==> config.mk <==
export PLATFORM = ihp-sg13g2
export DESIGN_NAME = sdb_word_seq
export DESIGN_NICKNAME = d
export VERILOG_FILES = /design/src/rtl/sdb_word_seq.sv
export SDC_FILE = /design/constraint.sdc
export NUM_CORES = 1
export LEC_CHECK = 0
export BUFFER_PORTS_ARGS = -buffer_cell sg13g2_buf_4
export CORE_ASPECT_RATIO = 1.1
export CORE_UTILIZATION = 30
export DETAILED_ROUTE_END_ITERATION = 6
export SETUP_SLACK_MARGIN = 0.05
export SKIP_LAST_GASP = 1
export SYNTH_ARGS = -nofsm -noshare
export SYNTH_HDL_FRONTEND = slang
export SYNTH_SLANG_ARGS = --single-unit
==> constraint.sdc <==
create_clock -name clk -period 1.13 [get_ports clk]
set_input_delay 0.1695 -clock clk [delete_from_list [all_inputs] [get_ports clk]]
set_output_delay 0.1695 -clock clk [all_outputs]
set_load 0.02 [all_outputs]
==> src/rtl/sdb_word_seq.sv <==
// sdb_word_seq - multi-precision add sequencer around one external WIDTH-bit
// sdb_inner slice. A WIDTH*WORDS-bit operand set is accepted over a
// valid/ready handshake. The sequencer feeds the slice one word per cycle,
// least significant word first, and carries the slice carry between words
// in a register. It then presents the assembled sum and the final carry over
// a second valid/ready handshake. The sequencer does no arithmetic of its
// own: every sum bit comes from the slice.
//
// State table
//   state  | meaning
//   IDLE   | waiting for an operand set (in_ready=1)
//   RUN    | word idx is at the slice; sum word and carry are captured each cycle
//   DONE   | result presented (out_valid=1) until out_ready
//
// Ports
//   clk, rst_n                     clock; synchronous active-low reset
//   in_valid/in_ready              operand handshake
//   in_a/in_b/in_p/in_c_in         operand set and the carry into word 0
//   slc_a/slc_b/slc_p/slc_c_in     current word to the slice (0 outside RUN)
//   slc_s/slc_c_out                combinational slice result
//   out_valid/out_ready            result handshake
//   out_s/out_c_out                assembled sum and carry out of the top word
//   busy                           high in RUN or DONE
module sdb_word_seq #(
    parameter int WIDTH = 8,
    parameter int WORDS = 4
) (
    input  logic                   clk,
    input  logic                   rst_n,
    input  logic                   in_valid,
    output logic                   in_ready,
    input  logic [WIDTH*WORDS-1:0] in_a,
    input  logic [WIDTH*WORDS-1:0] in_b,
    input  logic [WIDTH*WORDS-1:0] in_p,
    input  logic                   in_c_in,
    output logic [WIDTH-1:0]       slc_a,
    output logic [WIDTH-1:0]       slc_b,
    output logic [WIDTH-1:0]       slc_p,
    output logic                   slc_c_in,
    input  logic [WIDTH-1:0]       slc_s,
    input  logic                   slc_c_out,
    output logic                   out_valid,
    input  logic                   out_ready,
    output logic [WIDTH*WORDS-1:0] out_s,
    output logic                   out_c_out,
    output logic                   busy
);

    localparam int TW = WIDTH * WORDS;
    localparam int IW = (WORDS > 1) ? $clog2(WORDS) : 1;
    localparam logic [IW-1:0] LAST_IDX = IW'(WORDS - 1);

    typedef enum logic [1:0] {
        S_IDLE = 2'd0,
        S_RUN  = 2'd1,
        S_DONE = 2'd2
    } state_t;

    state_t          state_q;
    logic [IW-1:0]   idx_q;
    logic            carry_q;
    logic [TW-1:0]   a_q;
    logic [TW-1:0]   b_q;
    logic [TW-1:0]   p_q;
    logic [TW-1:0]   res_q;
    logic [TW-1:0]   res_d;

    logic            run;
    logic [31:0]     shamt;
    logic [TW-1:0]   a_sh;
    logic [TW-1:0]   b_sh;
    logic [TW-1:0]   p_sh;

    // Word select by shifting the captured operand down; the low WIDTH bits
    // are the word at idx.
    assign shamt = 32'(idx_q) * 32'(WIDTH);
    assign a_sh  = a_q >> shamt;
    assign b_sh  = b_q >> shamt;
    assign p_sh  = p_q >> shamt;

    // All outputs are forced to zero while reset is asserted, even during the
    // cycle before the reset edge takes effect.
    assign run       = rst_n && (state_q == S_RUN);
    assign slc_a     = run ? a_sh[WIDTH-1:0] : '0;
    assign slc_b     = run ? b_sh[WIDTH-1:0] : '0;
    assign slc_p     = run ? p_sh[WIDTH-1:0] : '0;
    assign slc_c_in  = run && carry_q;

    assign in_ready  = rst_n && (state_q == S_IDLE);
    assign out_valid = rst_n && (state_q == S_DONE);
    assign busy      = rst_n && ((state_q == S_RUN) || (state_q == S_DONE));
    assign out_s     = rst_n ? res_q : '0;
    assign out_c_out = rst_n && carry_q;

    // Insert the slice sum into result word idx.
    always_comb begin
        res_d = res_q;
        for (int w = 0; w < WORDS; w++) begin
            if (idx_q == IW'(w)) begin
                res_d[w*WIDTH +: WIDTH] = slc_s;
            end
        end
    end

    always_ff @(posedge clk) begin
        if (!rst_n) begin
            state_q <= S_IDLE;
            idx_q   <= '0;
            carry_q <= 1'b0;
            a_q     <= '0;
            b_q     <= '0;
            p_q     <= '0;
            res_q   <= '0;
        end else begin
            case (state_q)
                S_IDLE: begin
                    if (in_valid) begin
                        a_q     <= in_a;
                        b_q     <= in_b;
                        p_q     <= in_p;
                        carry_q <= in_c_in;
                        idx_q   <= '0;
                        state_q <= S_RUN;
                    end
                end
                S_RUN: begin
                    res_q   <= res_d;
                    carry_q <= slc_c_out;
                    if (idx_q == LAST_IDX) begin
                        state_q <= S_DONE;
                    end else begin
                        idx_q <= idx_q + 1'b1;
                    end
                end
                S_DONE: begin
                    // Result registers hold after the handshake; only
                    // out_valid drops.
                    if (out_ready) begin
                        state_q <= S_IDLE;
                    end
                end
                default: begin
                    state_q <= S_IDLE;
                end
            endcase
        end
    end

endmodule

==> ihp-sg13g2_excerpts/config.mk <==
# Excerpt of ihp-sg13g2/config.mk
# The design's config.mk overrides what is set with ?=.
export DONT_USE_CELLS += \
sg13g2_lgcp_1 \
sg13g2_sighold \
sg13g2_slgcp_1 \
sg13g2_dfrbp_2
export MIN_ROUTING_LAYER    ?= Metal2
export MAX_ROUTING_LAYER    ?= Metal5
==> ihp-sg13g2_excerpts/tech.lef <==
# Excerpt of ihp-sg13g2/lef/sg13g2_tech.lef
LAYER Metal2
  TYPE ROUTING ;
  DIRECTION VERTICAL ;
  PITCH 0.48 ;
  WIDTH 0.20 ;
END Metal2
LAYER Metal3
  TYPE ROUTING ;
  DIRECTION HORIZONTAL ;
  PITCH 0.42 ;
  WIDTH 0.20 ;
END Metal3
LAYER Metal4
  TYPE ROUTING ;
  DIRECTION VERTICAL ;
  PITCH 0.48 ;
  WIDTH 0.20 ;
END Metal4
LAYER Metal5
  TYPE ROUTING ;
  DIRECTION HORIZONTAL ;
  PITCH 0.42 ;
  WIDTH 0.20 ;
END Metal5
# Excerpt of ihp-sg13g2/lef/sg13g2_stdcell.lef
SITE CoreSite
  CLASS CORE ;
  SIZE 0.48 BY 3.78 ;
END CoreSite
==> ihp-sg13g2_excerpts/setRC.tcl <==
# Excerpt of ihp-sg13g2/setRC.tcl
# Resistance in kohm and capacitance in pF, per um of wire. Final timing uses extracted values instead.
set_layer_rc -layer Metal2 -resistance 2.53519E-03 -capacitance 1.69121E-04
set_layer_rc -layer Metal3 -resistance 1.54329E-03 -capacitance 1.82832E-04
set_layer_rc -layer Metal4 -resistance 6.31424E-04 -capacitance 1.66454E-04
set_layer_rc -layer Metal5 -resistance 6.84051E-04 -capacitance 8.57431E-05
set_wire_rc -signal -resistance 2.07259E-03 -capacitance 1.73072E-04
set_wire_rc -clock -resistance 2.48603E-03 -capacitance 1.44812E-04
==> ihp-sg13g2_excerpts/cells.lib <==
/* An excerpt, not the whole library; the values are those that the flow read. It holds, for a
   selection of cell families, the type with the most instances after synthesis of the first run. It
   also covers part of the worst setup path after layout of the first run. Some of that path's arcs
   have their delay table, in full. Where several tables fit an arc's edges, the slowest sets its
   delay; tables that set no delay on this path are left out. Further tables are examples, with
   their first few index points only. Other cells, attributes and tables are omitted. */
/* ihp-sg13g2/lib/sg13g2_stdcell_typ_1p20V_25C.lib */
library (sg13g2_stdcell_typ_1p20V_25C) {
  delay_model : table_lookup;
  capacitive_load_unit (1,pf);
  leakage_power_unit : "1pW";
  time_unit : "1ns";
  voltage_unit : "1V";
  nom_temperature : 25;
  nom_voltage : 1.2;
  operating_conditions (sg13g2_stdcell_typ_1p20V_25C) {
    process : 1;
    temperature : 25;
    voltage : 1.2;
  }
  lu_table_template (TIMING_DELAY_7x7ds1) {
    variable_1 : input_net_transition;
    variable_2 : total_output_net_capacitance;
  }
  power_lut_template (passive_POWER_7x1ds1) {
    variable_1 : input_transition_time;
  }
  cell (sg13g2_a21oi_1) {
    area : 9.072;
    cell_leakage_power : 114.477;
    pin (Y) {
      direction : "output";
      function : "!((A1*A2)+B1)";
    }
    pin (A1) {
      direction : "input";
      capacitance : 0.00301392;
    }
    pin (A2) {
      direction : "input";
      capacitance : 0.00304949;
    }
    pin (B1) {
      direction : "input";
      capacitance : 0.00287829;
    }
  }
  cell (sg13g2_a21oi_2) {
    area : 14.5152;
    pin (Y) {
      direction : "output";
      function : "!((A1*A2)+B1)";
      timing () {
        related_pin : "B1";
        timing_sense : negative_unate;
        timing_type : combinational;
        when : "(A1 * !A2)";
        cell_fall (TIMING_DELAY_7x7ds1) {
          index_1 ("0.0186, 0.0966, 0.174, 0.3294, 0.6408, 1.263, 2.5074");
          index_2 ("0.001, 0.0468, 0.078, 0.1296, 0.216, 0.36, 0.6");
          values ( \
            "0.0200406, 0.0739098, 0.108519, 0.165749, 0.261548, 0.421173, 0.687107", \
            "0.0394624, 0.119988, 0.157618, 0.216028, 0.3119, 0.471491, 0.737727", \
            "0.0497939, 0.154382, 0.198627, 0.262377, 0.360806, 0.520725, 0.786384", \
            "0.0622819, 0.205823, 0.262563, 0.340039, 0.450943, 0.616969, 0.883554", \
            "0.0789811, 0.281389, 0.358929, 0.461097, 0.599113, 0.792207, 1.0768", \
            "0.099006, 0.385669, 0.496649, 0.637281, 0.824483, 1.07112, 1.41148", \
            "0.121856, 0.518817, 0.680443, 0.886036, 1.14591, 1.48727, 1.9311" \
          );
        }
      }
    }
    pin (A1) {
      direction : "input";
      capacitance : 0.00581304;
    }
    pin (A2) {
      direction : "input";
      capacitance : 0.00608028;
    }
    pin (B1) {
      direction : "input";
      capacitance : 0.00564011;
    }
  }
  cell (sg13g2_buf_4) {
    area : 14.5152;
    pin (X) {
      direction : "output";
      function : "A";
      timing () {
        related_pin : "A";
        timing_sense : positive_unate;
        timing_type : combinational;
        cell_rise (TIMING_DELAY_7x7ds1) {
          index_1 ("0.0186, 0.0966, 0.174, 0.3294, 0.6408, 1.263, 2.5074");
          index_2 ("0.001, 0.0936, 0.156, 0.2592, 0.432, 0.72, 1.2");
          values ( \
            "0.0708627, 0.146472, 0.190494, 0.262318, 0.382614, 0.582578, 0.915767", \
            "0.112562, 0.189354, 0.233147, 0.305124, 0.425221, 0.625319, 0.958699", \
            "0.142069, 0.221334, 0.264958, 0.336668, 0.456993, 0.657009, 0.989728", \
            "0.186016, 0.270647, 0.313167, 0.384914, 0.504516, 0.704125, 1.03711", \
            "0.250398, 0.343617, 0.387176, 0.458528, 0.576566, 0.774763, 1.10751", \
            "0.343592, 0.452729, 0.497676, 0.567669, 0.685707, 0.882699, 1.21466", \
            "0.476174, 0.609273, 0.659483, 0.731131, 0.84833, 1.04444, 1.3752" \
          );
        }
      }
    }
    pin (A) {
      direction : "input";
      capacitance : 0.00370215;
    }
  }
  cell (sg13g2_dfrbpq_1) {
    area : 48.9888;
    cell_leakage_power : 510.516;
    pin (Q) {
      direction : "output";
      function : "IQ";
    }
    pin (CLK) {
      direction : "input";
      capacitance : 0.00276968;
      internal_power () {
        rise_power (passive_POWER_7x1ds1) {
          index_1 ("0.0186, 0.0966, 0.174");
          values ( \
            "0.0110468, 0.0106605, 0.0106869" \
          );
        }
      }
    }
    pin (D) {
      direction : "input";
      capacitance : 0.00141962;
    }
    pin (RESET_B) {
      direction : "input";
      capacitance : 0.00508666;
    }
    ff (IQ,IQN) {
      clear : "RESET_B'";
      clocked_on : "CLK";
      next_state : "D";
    }
  }
  cell (sg13g2_dfrbpq_2) {
    area : 50.8032;
    pin (Q) {
      direction : "output";
      function : "IQ";
      timing () {
        related_pin : "CLK";
        timing_sense : non_unate;
        timing_type : rising_edge;
        cell_fall (TIMING_DELAY_7x7ds1) {
          index_1 ("0.0186, 0.0966, 0.174, 0.3294, 0.6408, 1.263, 2.5074");
          index_2 ("0.001, 0.0468, 0.078, 0.1296, 0.216, 0.36, 0.6");
          values ( \
            "0.166796, 0.229169, 0.264228, 0.321604, 0.417295, 0.576601, 0.841756", \
            "0.204373, 0.266674, 0.301771, 0.359087, 0.454836, 0.614001, 0.879566", \
            "0.229688, 0.291984, 0.327085, 0.384473, 0.480137, 0.639458, 0.904642", \
            "0.266348, 0.328652, 0.363775, 0.42114, 0.516847, 0.676008, 0.941281", \
            "0.317347, 0.379652, 0.414753, 0.472102, 0.567793, 0.727, 0.992259", \
            "0.386113, 0.448498, 0.483598, 0.540978, 0.636648, 0.795895, 1.06114", \
            "0.47277, 0.535037, 0.570129, 0.627507, 0.723248, 0.882508, 1.14765" \
          );
        }
      }
    }
    pin (CLK) {
      direction : "input";
      capacitance : 0.00277906;
    }
    pin (D) {
      direction : "input";
      capacitance : 0.00142328;
    }
    pin (RESET_B) {
      direction : "input";
      capacitance : 0.00513072;
    }
    ff (IQ,IQN) {
      clear : "RESET_B'";
      clocked_on : "CLK";
      next_state : "D";
    }
  }
  cell (sg13g2_o21ai_1) {
    area : 9.072;
    cell_leakage_power : 126.64;
    pin (Y) {
      direction : "output";
      function : "!((A1+A2)*B1)";
    }
    pin (A1) {
      direction : "input";
      capacitance : 0.00337155;
    }
    pin (A2) {
      direction : "input";
      capacitance : 0.0033406;
    }
    pin (B1) {
      direction : "input";
      capacitance : 0.00320963;
    }
  }
}
---- Word-level counts from Yosys, hierarchy flattened ----
Index checks and enable logic that the tools add are counted.
W data, S select, Z words.
operators by class
  shifts and indexed selects .............. 3
  reduce and logical (&&, ||, !) cells .... 18
  eq/ne operators ......................... 9
  multiplexer cells ....................... 13
  add/subtract/negate cells ............... 1
operators with widths
  cell                   number
  $shr A32 B5 Y8         3
  $mux W32               1
  $mux W8                3
  $reduce_and A2 Y1      6
  $mux W2                5
  $eq A2 B2 Y1 const B   3
  $logic_and A1 B1 Y1    6
  $ne A2 B2 Y1 const B   3
  $pmux W2 S3            1
  $reduce_and A3 Y1      2
  $eq A2 B1 Y1 const B   2
  $logic_not A2 Y1       2
  $pmux W2 S2            1
  $add A2 B1 Y2 const B  1
  $ne A2 B1 Y1 const B   1
  $pmux W1 S2            1
  $reduce_bool A2 Y1     1
  $logic_or A1 B1 Y1     1
  $mux W1                1
word-level totals
  bits in registers ....................... 133

---- Longest topological paths before layout ----
Gate-level depths: netlist of the first run.
  word-level depth ........................ 3
  mapped depth ............................ 7

---- Least setup slack after synthesis of the first run ----
Ideal clock, no wire load.
  kind .................................... flip-flop to output port
  start point ............................. register state_q[0]
  end point ............................... output port slc_a[1]
  data required time ...................... 0.961 ns
  arrival time ............................ 0.888 ns
  path buffers ............................ 4
  cell stages (with the launch flop) ...... 8
  slack ................................... 0.072 ns
  cells stage by stage .................... dfrbpq_1 -> buf_8 -> and2_1 -> buf_8 -> nand3_1 -> buf_4 -> buf_8 -> o21ai_1
on the way
  word-level cells in the longest chain between the ends .. 3
RTL lines
  what                    line  RTL
  from (decl)             59    state_t state_q;
  from (signal assigned)  107   state_q <= S_IDLE;
  from (signal assigned)  123   state_q <= S_RUN;
  from (signal assigned)  130   state_q <= S_DONE;
  $eq A2 B1 Y1            83    assign run = rst_n && (state_q == S_RUN);
  $logic_and A1 B1 Y1     83
  $mux W8                 84    assign slc_a = run ? a_sh[WIDTH-1:0] : '0;
  to (decl)               36    output logic [WIDTH-1:0] slc_a,
No other way between the ends.

---- Worst setup path after layout of the first run ----
  start point ............................. register idx_q[0]
  end point ............................... output port slc_a[6]
on the way
  word-level cells in the longest chain between the ends .. 2
RTL lines
  what                    line  RTL
  from (decl)             60    logic [IW-1:0] idx_q;
  from (signal assigned)  132   idx_q <= idx_q + 1'b1;
  $shr A32 B5 Y8          77    assign a_sh = a_q >> shamt;
  $mux W8                 84
No other way between the ends.

---- The excerpt's cells in the synthesized netlist of the first run ----
cells by type
  cell type         number  total area (um2)
  dfrbpq_1          133     6,515.5
  a21oi_1           125     1,134.0
  o21ai_1           123     1,115.9
  buf_4             10      145.2
  other types (20)  346     3,688.7
  total             737     12,599.2

---- Slew, load and delay along the final worst setup path of the first run ----
With extracted wires. A load is pins plus wire; the timer also models wire resistance, so a delay can differ from the table's value at that load.
launch
  kind .................................... flip-flop to output port
  launch clock arrival .................... 0.3676 ns
arc by arc
  cell type  timing arc  edge in and out  input wire delay (ns)  input transition (ns)  fanout  load capacitance (pF)  arc delay (ns)  arrival at the output (ns)
  dfrbpq_2   CLK->Q      rise->fall       0.0000                 0.0264                 3       0.0294                 0.2091          0.5766
  buf_8      A->X        fall->fall       0.0002                 0.0575                 5       0.0420                 0.0958          0.6726
  buf_4      A->X        fall->fall       0.0010                 0.0313                 6       0.0341                 0.0912          0.7648
  buf_8      A->X        fall->fall       0.0009                 0.0397                 8       0.0390                 0.0863          0.8520
  nor2b_1    A->Y        fall->rise       0.0003                 0.0297                 1       0.0071                 0.0754          0.9278
  a21oi_2    B1->Y       rise->fall       0.0001                 0.0761                 1       0.0073                 0.0445          0.9724
  o21ai_1    A1->Y       fall->rise       0.0001                 0.0471                 1       0.0128                 0.1603          1.1328
  buf_4      A->X        rise->rise       0.0002                 0.1561                 1       0.0247                 0.1552          1.2883
end of the path
  arrival time ............................ 1.2886 ns
  data required time ...................... 0.9605 ns
  slack ................................... -0.3281 ns

==> impl_metrics.json, run 1 <==
{
  "grt_max_degree": 17,
  "grt.busiest_layer": "Metal2",
  "netlist_instances": 737,
  "drc": 0,
  "grt_pass1_vias": 7096,
  "criticalPathCategory": "flop to primary output",
  "worst-path-max-fanout": 8,
  "use_metal2_pct": 19.9,
  "fp.dieH_um": 250,
  "hpwl_um": 25200,
  "crit_path_top_delay_cell": "dfrbpq_2",
  "viasPerCell": 5.44,
  "die_area_um2": 57600,
  "setup_viol": 28,
  "drv_cap": 0,
  "whs_ns": 0.0115,
  "cp_slowest_stage_delay_ns": 0.21,
  "boundaryPins": 171,
  "drive_above_1_share_pct": 26.1,
  "start_util_pct": 30.5,
  "cp-end-kind": "primary output",
  "p_per_area_nw_per_um2": 698,
  "dpl_cell_area_um2": 16600,
  "numCtsBuffers": 49,
  "synth.ff_latch_count": 133,
  "avgRoutedWirePerCell_um": 26.5,
  "routed-via-count": 6843,
  "drtAntennaViolNets": 0,
  "cts-root-buf": "buf_8",
  "grt_setup_unrepaired": "true",
  "antenna_found_initial": 0,
  "tightest_slew_ns": 0.186,
  "cts.clk_slew.worst_paths_ns": 0.03,
  "synth_top_cell_by_area": "dfrbpq_1",
  "htree_num_levels": 5,
  "p_total_mw": 14.1,
  "finalHoldViolations": 0,
  "clockBufferDepth": 3,
  "synth_area_um2": 12600,
  "fin_tns_setup_ns": -6.87,
  "synth_common_cells": "133 x dfrbpq_1, 125 x a21oi_1, 123 x o21ai_1, 121 x nand3_1, 56 x mux2_1",
  "drv_slew": 0,
  "setup_ws_ns": -0.328,
  "gp_congestion": 0.520,
  "slew_headroom_pct": 92.6,
  "path_cells": "buf_8 -> buf_4 -> buf_8 -> nor2b_1 -> a21oi_2 -> o21ai_1 -> buf_4",
  "syn_to_final_growth_pct": 60.9,
  "post-route-period-util_pct": 129,
  "cts_tree": "built",
  "place_ws_ns": -0.0139,
  "use_metal3_pct": 11.3,
  "hp-class": "input pin to flop",
  "arrival_ns": 1.29,
  "drv_fanout": 1,
  "synth_ff_type": "dfrbpq_1",
  "min_period_ns": 1.46,
  "fp-row-count": 56,
  "diodes": 0,
  "max_freq_mhz": 686,
  "drt-initial-drc-count": 533,
  "coreArea_um2": 41300,
  "fin_nets": 1365,
  "gr-total-overflow": 0,
  "ir_worst_vdd_v": 0.0217,
  "syn_area_per_cell_um2": 17.1,
  "utilization_pct": 49.1,
  "yosys.area.top_type_share_pct": 51.7,
  "die_w_um": 230,
  "synth_area_leaders": "dfrbpq_1 52%, a21oi_1 9.0%, o21ai_1 8.9%",
  "placed_cells": 1100,
  "grtUsageTotal_pct": 7.63,
  "crit_family": "buffers and inverters",
  "finalNonFillerCells": 1258,
  "grt_pass1_wl_um": 50100,
  "crit_buf_inv": 4,
  "register_area_um2": 6520,
  "synth.most_common_cell": "dfrbpq_1",
  "final_area_um2": 20300,
  "use_metal4_pct": 0.0826,
  "multi_input_area_um2": 5270,
  "ys_seq_area_share_pct": 51.7,
  "violations": "fanout limit, setup timing",
  "status": "complete, but fails checks",
  "required_ns": 0.96,
  "io_buffers": 170,
  "nWellTaps": 0,
  "firstDrtPassIters": 6,
  "cts_sinks": 133,
  "start_kind": "flop",
  "synth_warnings": 1,
  "num-fill-cells": 2351,
  "clock_latency_ns": 0.37,
  "fin_worst_skew_ns": 0.00453,
  "wirelength_um": 33400,
  "power_leakage_nw": 1490,
  "ys_types": 24
}
what timing repair did:
item | 4_1_cts | 5_1_grt
pin swaps | 26 | 24
setup endpoints to repair | 50 | 124
hold buffers | 91 | 3
gates resized for setup | 45 | 57
hold endpoints to repair | 91 | 3
setup buffers | 6 | 5
layer usage:
metal	up-vias	wire (µm)	part of all wire, %
Metal5	-	0	0
Metal4	0	741	2.2
Metal3	119	13900	42
Metal2	3093	18800	56
Metal1	3631	-	-
report_power, final:
part	switching [mW]	internal (mW)
Combinational	0.647	0.816
Clock	1.74	4.20
Sequential	0.0799	6.66
layout by cell type (no fill, tap or decap), types with 2 or more instances in the layout:
master,count
buf_4,193
tiehi,133
dfrbpq_1,129
o21ai_1,123
nand3_1,121
a21oi_1,120
dlygate4sd3_1,94
buf_8,68
buf_1,66
mux2_1,56
and2_1,42
buf_2,29
nor2b_1,24
buf_16,17
inv_1,6
a21oi_2,5
nand2b_1,4
dfrbpq_2,4
nor2_2,3
nor3_1,3
nor2b_2,2
nand2_2,2
and3_1,2
nor3_2,2
or2_1,2
nand3b_1,2
area by class of cell:
cell class / count / share of cell area, %
Multi-Input combinational cell: 517 / 26.0
Timing Repair Buffer: 418 / 29.4
Inverter: 3 / 0.116
Tie cell: 133 / 4.76
Clock buffer: 49 / 7.42
Sequential cell: 133 / 32.2
Clock inverter: 5 / 0.134
worst min-delay path: stages:
cell and delay (ns):
buf_4 0.06, nand3_1 0.05, a21oi_1 0.06
sequential cells by signal, indices dropped and copies added, names as in the netlist:
| register | cells |
|---|---|
| a_q | 32 |
| b_q | 32 |
| p_q | 32 |
| res_q | 32 |
| idx_q | 2 |
| state_q | 2 |
| carry_q | 1 |
worst paths after layout:
path | from | endpoint | slack (ns) | cells past startpoint
worst min-delay path | in_a[5] | a_q[5] | 0.01 | 3
worst max register to register | idx_q[0] | res_q[9] | 0.09 | 7
worst max-delay path | idx_q[0] | slc_a[6] | -0.33 | 7
worst min register to register | p_q[17] | p_q[17] | 0.30 | 2
kinds of logic (layout without fill, tap and decap cells):
family,Yosys count,in the layout,share of synthesized area [%]
buffers and inverters,86,475,6.85
flip-flops,133,133,51.7
multiplexers,56,56,8.06
other,1,133,0.0576
AND/OR/NAND/NOR,213,213,15.5
AO/OA/AOI/OAI,248,248,17.9
No activity file was read; power rests on OpenSTA's default activity.
==> run 2: changes to the inputs <==
--- a/config.mk
+++ b/config.mk
@@ -9,6 +9,7 @@
 export CORE_ASPECT_RATIO = 1.1
 export CORE_UTILIZATION = 30
 export DETAILED_ROUTE_END_ITERATION = 6
+export PLACE_DENSITY_LB_ADDON = 0.25
 export SETUP_SLACK_MARGIN = 0.05
 export SKIP_LAST_GASP = 1
 export SYNTH_ARGS = -nofsm -noshare
==> run 2 against run 1 <==
Compared with the run above: the flow still finishes with violations (fanout limit, setup timing); largest cell class unchanged; clock skew grew 0.0019 ns; register-to-register slack lost 0.05 ns; first-iteration DRC count shrank 46%; sequential power is essentially flat; highest routed layer unchanged; via count shrank 0.94%; largest power group unchanged.
==> impl_metrics.json, run 2 (same netlist as run 1, synthesis figures left out) <==
{
  "use_metal2_pct": 18.4,
  "worst_r2r_endpoint": "b_q[30]",
  "cp_slowest_stage_delay_ns": 0.19,
  "fp.dieH_um": 250,
  "drv_cap": 0,
  "cts_tree": "built",
  "viasPerCell": 5.37,
  "crit_path_top_delay_cell": "dfrbpq_2",
  "place_ws_ns": -0.0354,
  "drv_slew": 0,
  "placed_cells": 1101,
  "crit_buf_inv": 3,
  "nWellTaps": 0,
  "violations": "fanout limit, setup timing",
  "clock_latency_ns": 0.37,
  "hp-class": "input pin to flop",
  "grt_max_degree": 17,
  "slew_headroom_pct": 92.6,
  "post-route-period-util_pct": 124,
  "crit_path_end": "slc_p[4]",
  "grt_setup_unrepaired": "true",
  "cp.depth": 6,
  "whs_ns": 0.0226,
  "firstDrtPassIters": 4,
  "ir_worst_vdd_v": 0.00866,
  "grt_pass1_vias": 7259,
  "grt.busiest_layer": "Metal2",
  "power_leakage_nw": 1490,
  "coreArea_um2": 41300,
  "use_metal3_pct": 12.2,
  "layout_common_cells": "203 x buf_4, 133 x tiehi, 130 x dfrbpq_1",
  "cts_sinks": 133,
  "arrival_ns": 1.23,
  "drv_fanout": 1,
  "use_metal4_pct": 0.0150,
  "setup_viol": 28,
  "boundaryPins": 171,
  "hpwl_um": 25200,
  "min_period_ns": 1.40,
  "path_common_cell": "buf_4",
  "fin_nets": 1370,
  "max_freq_mhz": 714,
  "drt-initial-drc-count": 289,
  "num-fill-cells": 2336,
  "clockBufferDepth": 3,
  "grtUsageTotal_pct": 7.51,
  "setup_ws_ns": -0.270,
  "path_cells": "buf_8 -> buf_4 -> mux2_1 -> nand3_1 -> o21ai_1 -> buf_4",
  "start_util_pct": 30.5,
  "gp_congestion": 0.514,
  "worst-path-max-fanout": 8,
  "fin_tns_setup_ns": -6.10,
  "reg2reg_depth": 8,
  "wirelength_um": 32800,
  "routed-via-count": 6779,
  "crit_family": "buffers and inverters",
  "drtAntennaViolNets": 0,
  "diodes": 0,
  "die_w_um": 230,
  "reg2reg_slack_ns": 0.04,
  "cp-startpoint": "idx_q[0]",
  "syn_to_final_growth_pct": 62.1,
  "criticalPathCategory": "flop to primary output",
  "fp-row-count": 56,
  "finalHoldViolations": 0,
  "numCtsBuffers": 49,
  "grt_pass1_wl_um": 49700,
  "htree_num_levels": 5,
  "start_kind": "flop",
  "die_area_um2": 57600,
  "fin_worst_skew_ns": 0.00644,
  "io_buffers": 170,
  "cts-root-buf": "buf_8",
  "p_per_area_nw_per_um2": 694,
  "final_common_cell": "buf_4",
  "drc": 0,
  "r2r-start": "state_q[0]",
  "tightest_slew_ns": 0.186,
  "finalNonFillerCells": 1263,
  "avgRoutedWirePerCell_um": 26.0,
  "gr-total-overflow": 0,
  "cp-end-kind": "primary output",
  "drive_above_1_share_pct": 26.0,
  "required_ns": 0.96,
  "cts.clk_slew.worst_paths_ns": 0.03,
  "status": "complete, but fails checks",
  "antenna_found_initial": 0
}
run 2: changes by cell type in the layout (fill, tap and decap cells not counted), sizes merged:
cell	before	now
buf	373	376
dlygate4sd3	94	96
run 2: layer usage:
layer | wire (µm) | vias to the layer above | share of wire, %
Metal1 | - | 3641 | -
Metal2 | 17900 | 3072 | 55
Metal3 | 14600 | 66 | 44
Metal4 | 389 | 0 | 1.2
Metal5 | 0 | - | 0
run 2: cell type report:
class | count | area, µm² | share of cell area [%]
tie cells | 133 | 965 | 4.73
repair buffers | 423 | 6160 | 30.2
inverters | 3 | 21.8 | 0.107
flip-flops and latches | 133 | 6520 | 31.9
clock inverters | 5 | 27.2 | 0.133
multi-input cells | 517 | 5230 | 25.6
clock buffers | 49 | 1500 | 7.36
run 2: tightest hold or removal path, stage by stage:
cell and delay (ns):
buf_4 0.06, nand3_1 0.06, a21oi_1 0.07
run 2: where the power goes:
group	switching, mW	internal (mW)
clock	1.76	4.20
combinational	0.642	0.840
sequential	0.0719	6.66
run 2: worst min-delay path by stage:
| stage | endpoint | cells after the start | start | slack, ns |
|---|---|---|---|---|
| after floorplan | carry_q | 2 | carry_q | 0.27 |
| after detailed placement | a_q[16] | 2 | a_q[16] | 0.29 |
| after global placement | b_q[22] | 2 | b_q[22] | 0.29 |
| after global routing | carry_q | 3 | slc_c_out | 0.005 |
| after CTS | b_q[8] | 3 | in_b[8] | 0.002 |
| final | b_q[31] | 3 | in_b[31] | 0.02 |
run 2: metrics by stage:
stage	power [mW]	area, µm²	utilization [%]
after floorplan	7.37	13600	-
after global placement	7.96	16900	40.9
after detailed placement	7.97	16900	41.0
after CTS	14.2	20200	48.9
after global routing	14.7	20400	49.5
final	14.2	20400	49.5
run 2: timing repair:
item / in CTS / in global routing
resized for setup: 37 / 27
endpoints found under the hold margin: 90 / 6
pin swaps: 35 / 23
hold buffers: 90 / 6
setup buffers: 9 / 4
setup endpoints to repair: 116 / 135
==> run 3: changes to the inputs <==
--- a/config.mk
+++ b/config.mk
@@ -8,6 +8,7 @@
 export BUFFER_PORTS_ARGS = -buffer_cell sg13g2_buf_4
 export CORE_ASPECT_RATIO = 1.1
 export CORE_UTILIZATION = 30
+export CTS_CLUSTER_SIZE = 5
 export DETAILED_ROUTE_END_ITERATION = 6
 export PLACE_DENSITY_LB_ADDON = 0.25
 export SETUP_SLACK_MARGIN = 0.05
==> constraint.sdc (replaced) <==
create_clock -name clk -period 1.14 [get_ports clk]
set_input_delay 0.171 -clock clk [delete_from_list [all_inputs] [get_ports clk]]
set_output_delay 0.171 -clock clk [all_outputs]
set_load 0.02 [all_outputs]
==> run 3 against run 2 <==
Compared with the run above: the flow still finishes with violations (fanout limit, setup timing); wire length is 0.99% higher; combinational power hardly changed; final area is 0.63% higher; clock skew is 0.00088 ns lower; total power is 0.47% lower.
==> impl_metrics.json, run 3 (same netlist as run 1, synthesis figures left out) <==
{
  "status": "complete, but fails checks",
  "violations": "fanout limit, setup timing",
  "grtUsageTotal_pct": 7.61,
  "setup_ws_ns": -0.321,
  "numCtsBuffers": 49,
  "cp_slowest_stage_delay_ns": 0.18,
  "syn_to_final_growth_pct": 63.2,
  "p_total_mw": 14.1,
  "hp-class": "input pin to flop",
  "reg2reg_depth": 9,
  "drt-initial-drc-count": 270,
  "setup_viol": 28,
  "power_leakage_nw": 1480,
  "crit_path_end": "slc_a[2]",
  "layout_common_cells": "195 x buf_4, 133 x tiehi, 130 x dfrbpq_1",
  "cts.clk_slew.worst_paths_ns": 0.03,
  "fin_worst_skew_ns": 0.00556,
  "cts_sinks": 133,
  "min_period_ns": 1.46,
  "r2r-start": "state_q[0]",
  "firstDrtPassIters": 4,
  "drc": 0,
  "cp-startpoint": "state_q[0]",
  "fp-row-count": 56,
  "post-route-period-util_pct": 128,
  "fp.dieH_um": 250,
  "grt_pass1_vias": 7236,
  "boundaryPins": 171,
  "crit_family": "buffers and inverters",
  "slew_headroom_pct": 92.9,
  "p_per_area_nw_per_um2": 686,
  "fin_nets": 1380,
  "start_kind": "flop",
  "antenna_found_initial": 0,
  "hold_depth": 3,
  "path_cells": "and2_2 -> nand3_1 -> buf_1 -> buf_8 -> o21ai_1 -> buf_4",
  "coreArea_um2": 41300,
  "cts_tree": "built",
  "final_common_cell": "buf_4",
  "arrival_ns": 1.29,
  "die_area_um2": 57600,
  "start_util_pct": 30.5,
  "grt_setup_unrepaired": "true",
  "worst-path-max-fanout": 8,
  "tightest_slew_ns": 0.178,
  "die_w_um": 230,
  "crit_buf_inv": 3,
  "grt_max_degree": 17,
  "reg2reg_slack_ns": 0.08,
  "routed-via-count": 6789,
  "drive_above_1_share_pct": 26.3,
  "utilization_pct": 49.8,
  "worst_r2r_endpoint": "b_q[6]",
  "required_ns": 0.97,
  "htree_num_levels": 5,
  "drv_cap": 0,
  "avgRoutedWirePerCell_um": 26.1,
  "drv_fanout": 1,
  "cts-root-buf": "buf_8",
  "cp.depth": 6,
  "hpwl_um": 25100,
  "wirelength_um": 33200,
  "gr-total-overflow": 0,
  "io_buffers": 170,
  "viasPerCell": 5.33,
  "drtAntennaViolNets": 0,
  "criticalPathCategory": "flop to primary output",
  "gp_congestion": 0.527,
  "max_freq_mhz": 684,
  "drv_slew": 0,
  "ir_worst_vdd_v": 0.0119,
  "diodes": 0,
  "cp-end-kind": "primary output",
  "clock_latency_ns": 0.37,
  "finalHoldViolations": 0,
  "nWellTaps": 0,
  "grt_pass1_wl_um": 49800,
  "clockBufferDepth": 3,
  "crit_path_top_delay_cell": "dfrbpq_2"
}
run 3: worst min-delay path: cells and delay by family:
kind	cells	cell delay (ns)
compound gates	1	0.06
simple gates	1	0.06
buf+inv	1	0.06
run 3: what timing repair did:
item / 4_1_cts / 5_1_grt
cloned: 0 / 0
hold endpoints to repair: 93 / 1
setup endpoints to repair: 107 / 110
hold buffers: 93 / 1
resized for setup: 47 / 44
setup buffers: 18 / 10
pin swaps: 28 / 22
run 3: per-layer routing:
metal | track usage [%] | wire, µm
Metal2 | 18.4 | 17800
Metal3 | 12.4 | 14800
Metal4 | 0.233 | 560
Metal5 | 0 | 0
run 3: metrics by stage:
stage	std cells	hold slack, ns	setup TNS, ns	cell area [µm²]	setup WS, ns
finish	1273	0.0161	-6.94	20600	-0.321
global placement	1098	0.288	-0.162	16800	-0.0295
detailed placement	1103	0.294	-1.11	16800	-0.103
CTS	1267	0.00138	-7.87	20300	-0.339
global route	1273	0.00573	-9.62	20600	-0.419
floorplan	869	0.272	0	13600	0.0808
run 3: area by class of cell:
| class | count | area, µm² |
|---|---|---|
| fillers | 2361 | 20700 |
| flip-flops and latches | 133 | 6520 |
| repair buffers | 433 | 6230 |
| multi-input cells | 517 | 5260 |
| clock buffers | 49 | 1500 |
| tie cells | 133 | 965 |
| inverters | 3 | 45.4 |
| clock inverters | 5 | 27.2 |
run 3: worst min path at each step:
stage          startpoint       to  slack, ns
2_1_floorplan     carry_q  carry_q       0.27
3_3_place_gp      b_q[18]  b_q[18]       0.29
3_5_place_dp      b_q[18]  b_q[18]       0.29
4_1_cts           in_p[7]   p_q[7]      0.001
5_1_grt           in_p[7]   p_q[7]      0.006
6_report          in_p[7]   p_q[7]       0.02
run 3: power breakdown:
group | internal, mW | switching [mW]
combinational | 0.854 | 0.649
clock | 4.17 | 1.77
sequential | 6.60 | 0.0718
total | 11.6 | 2.49
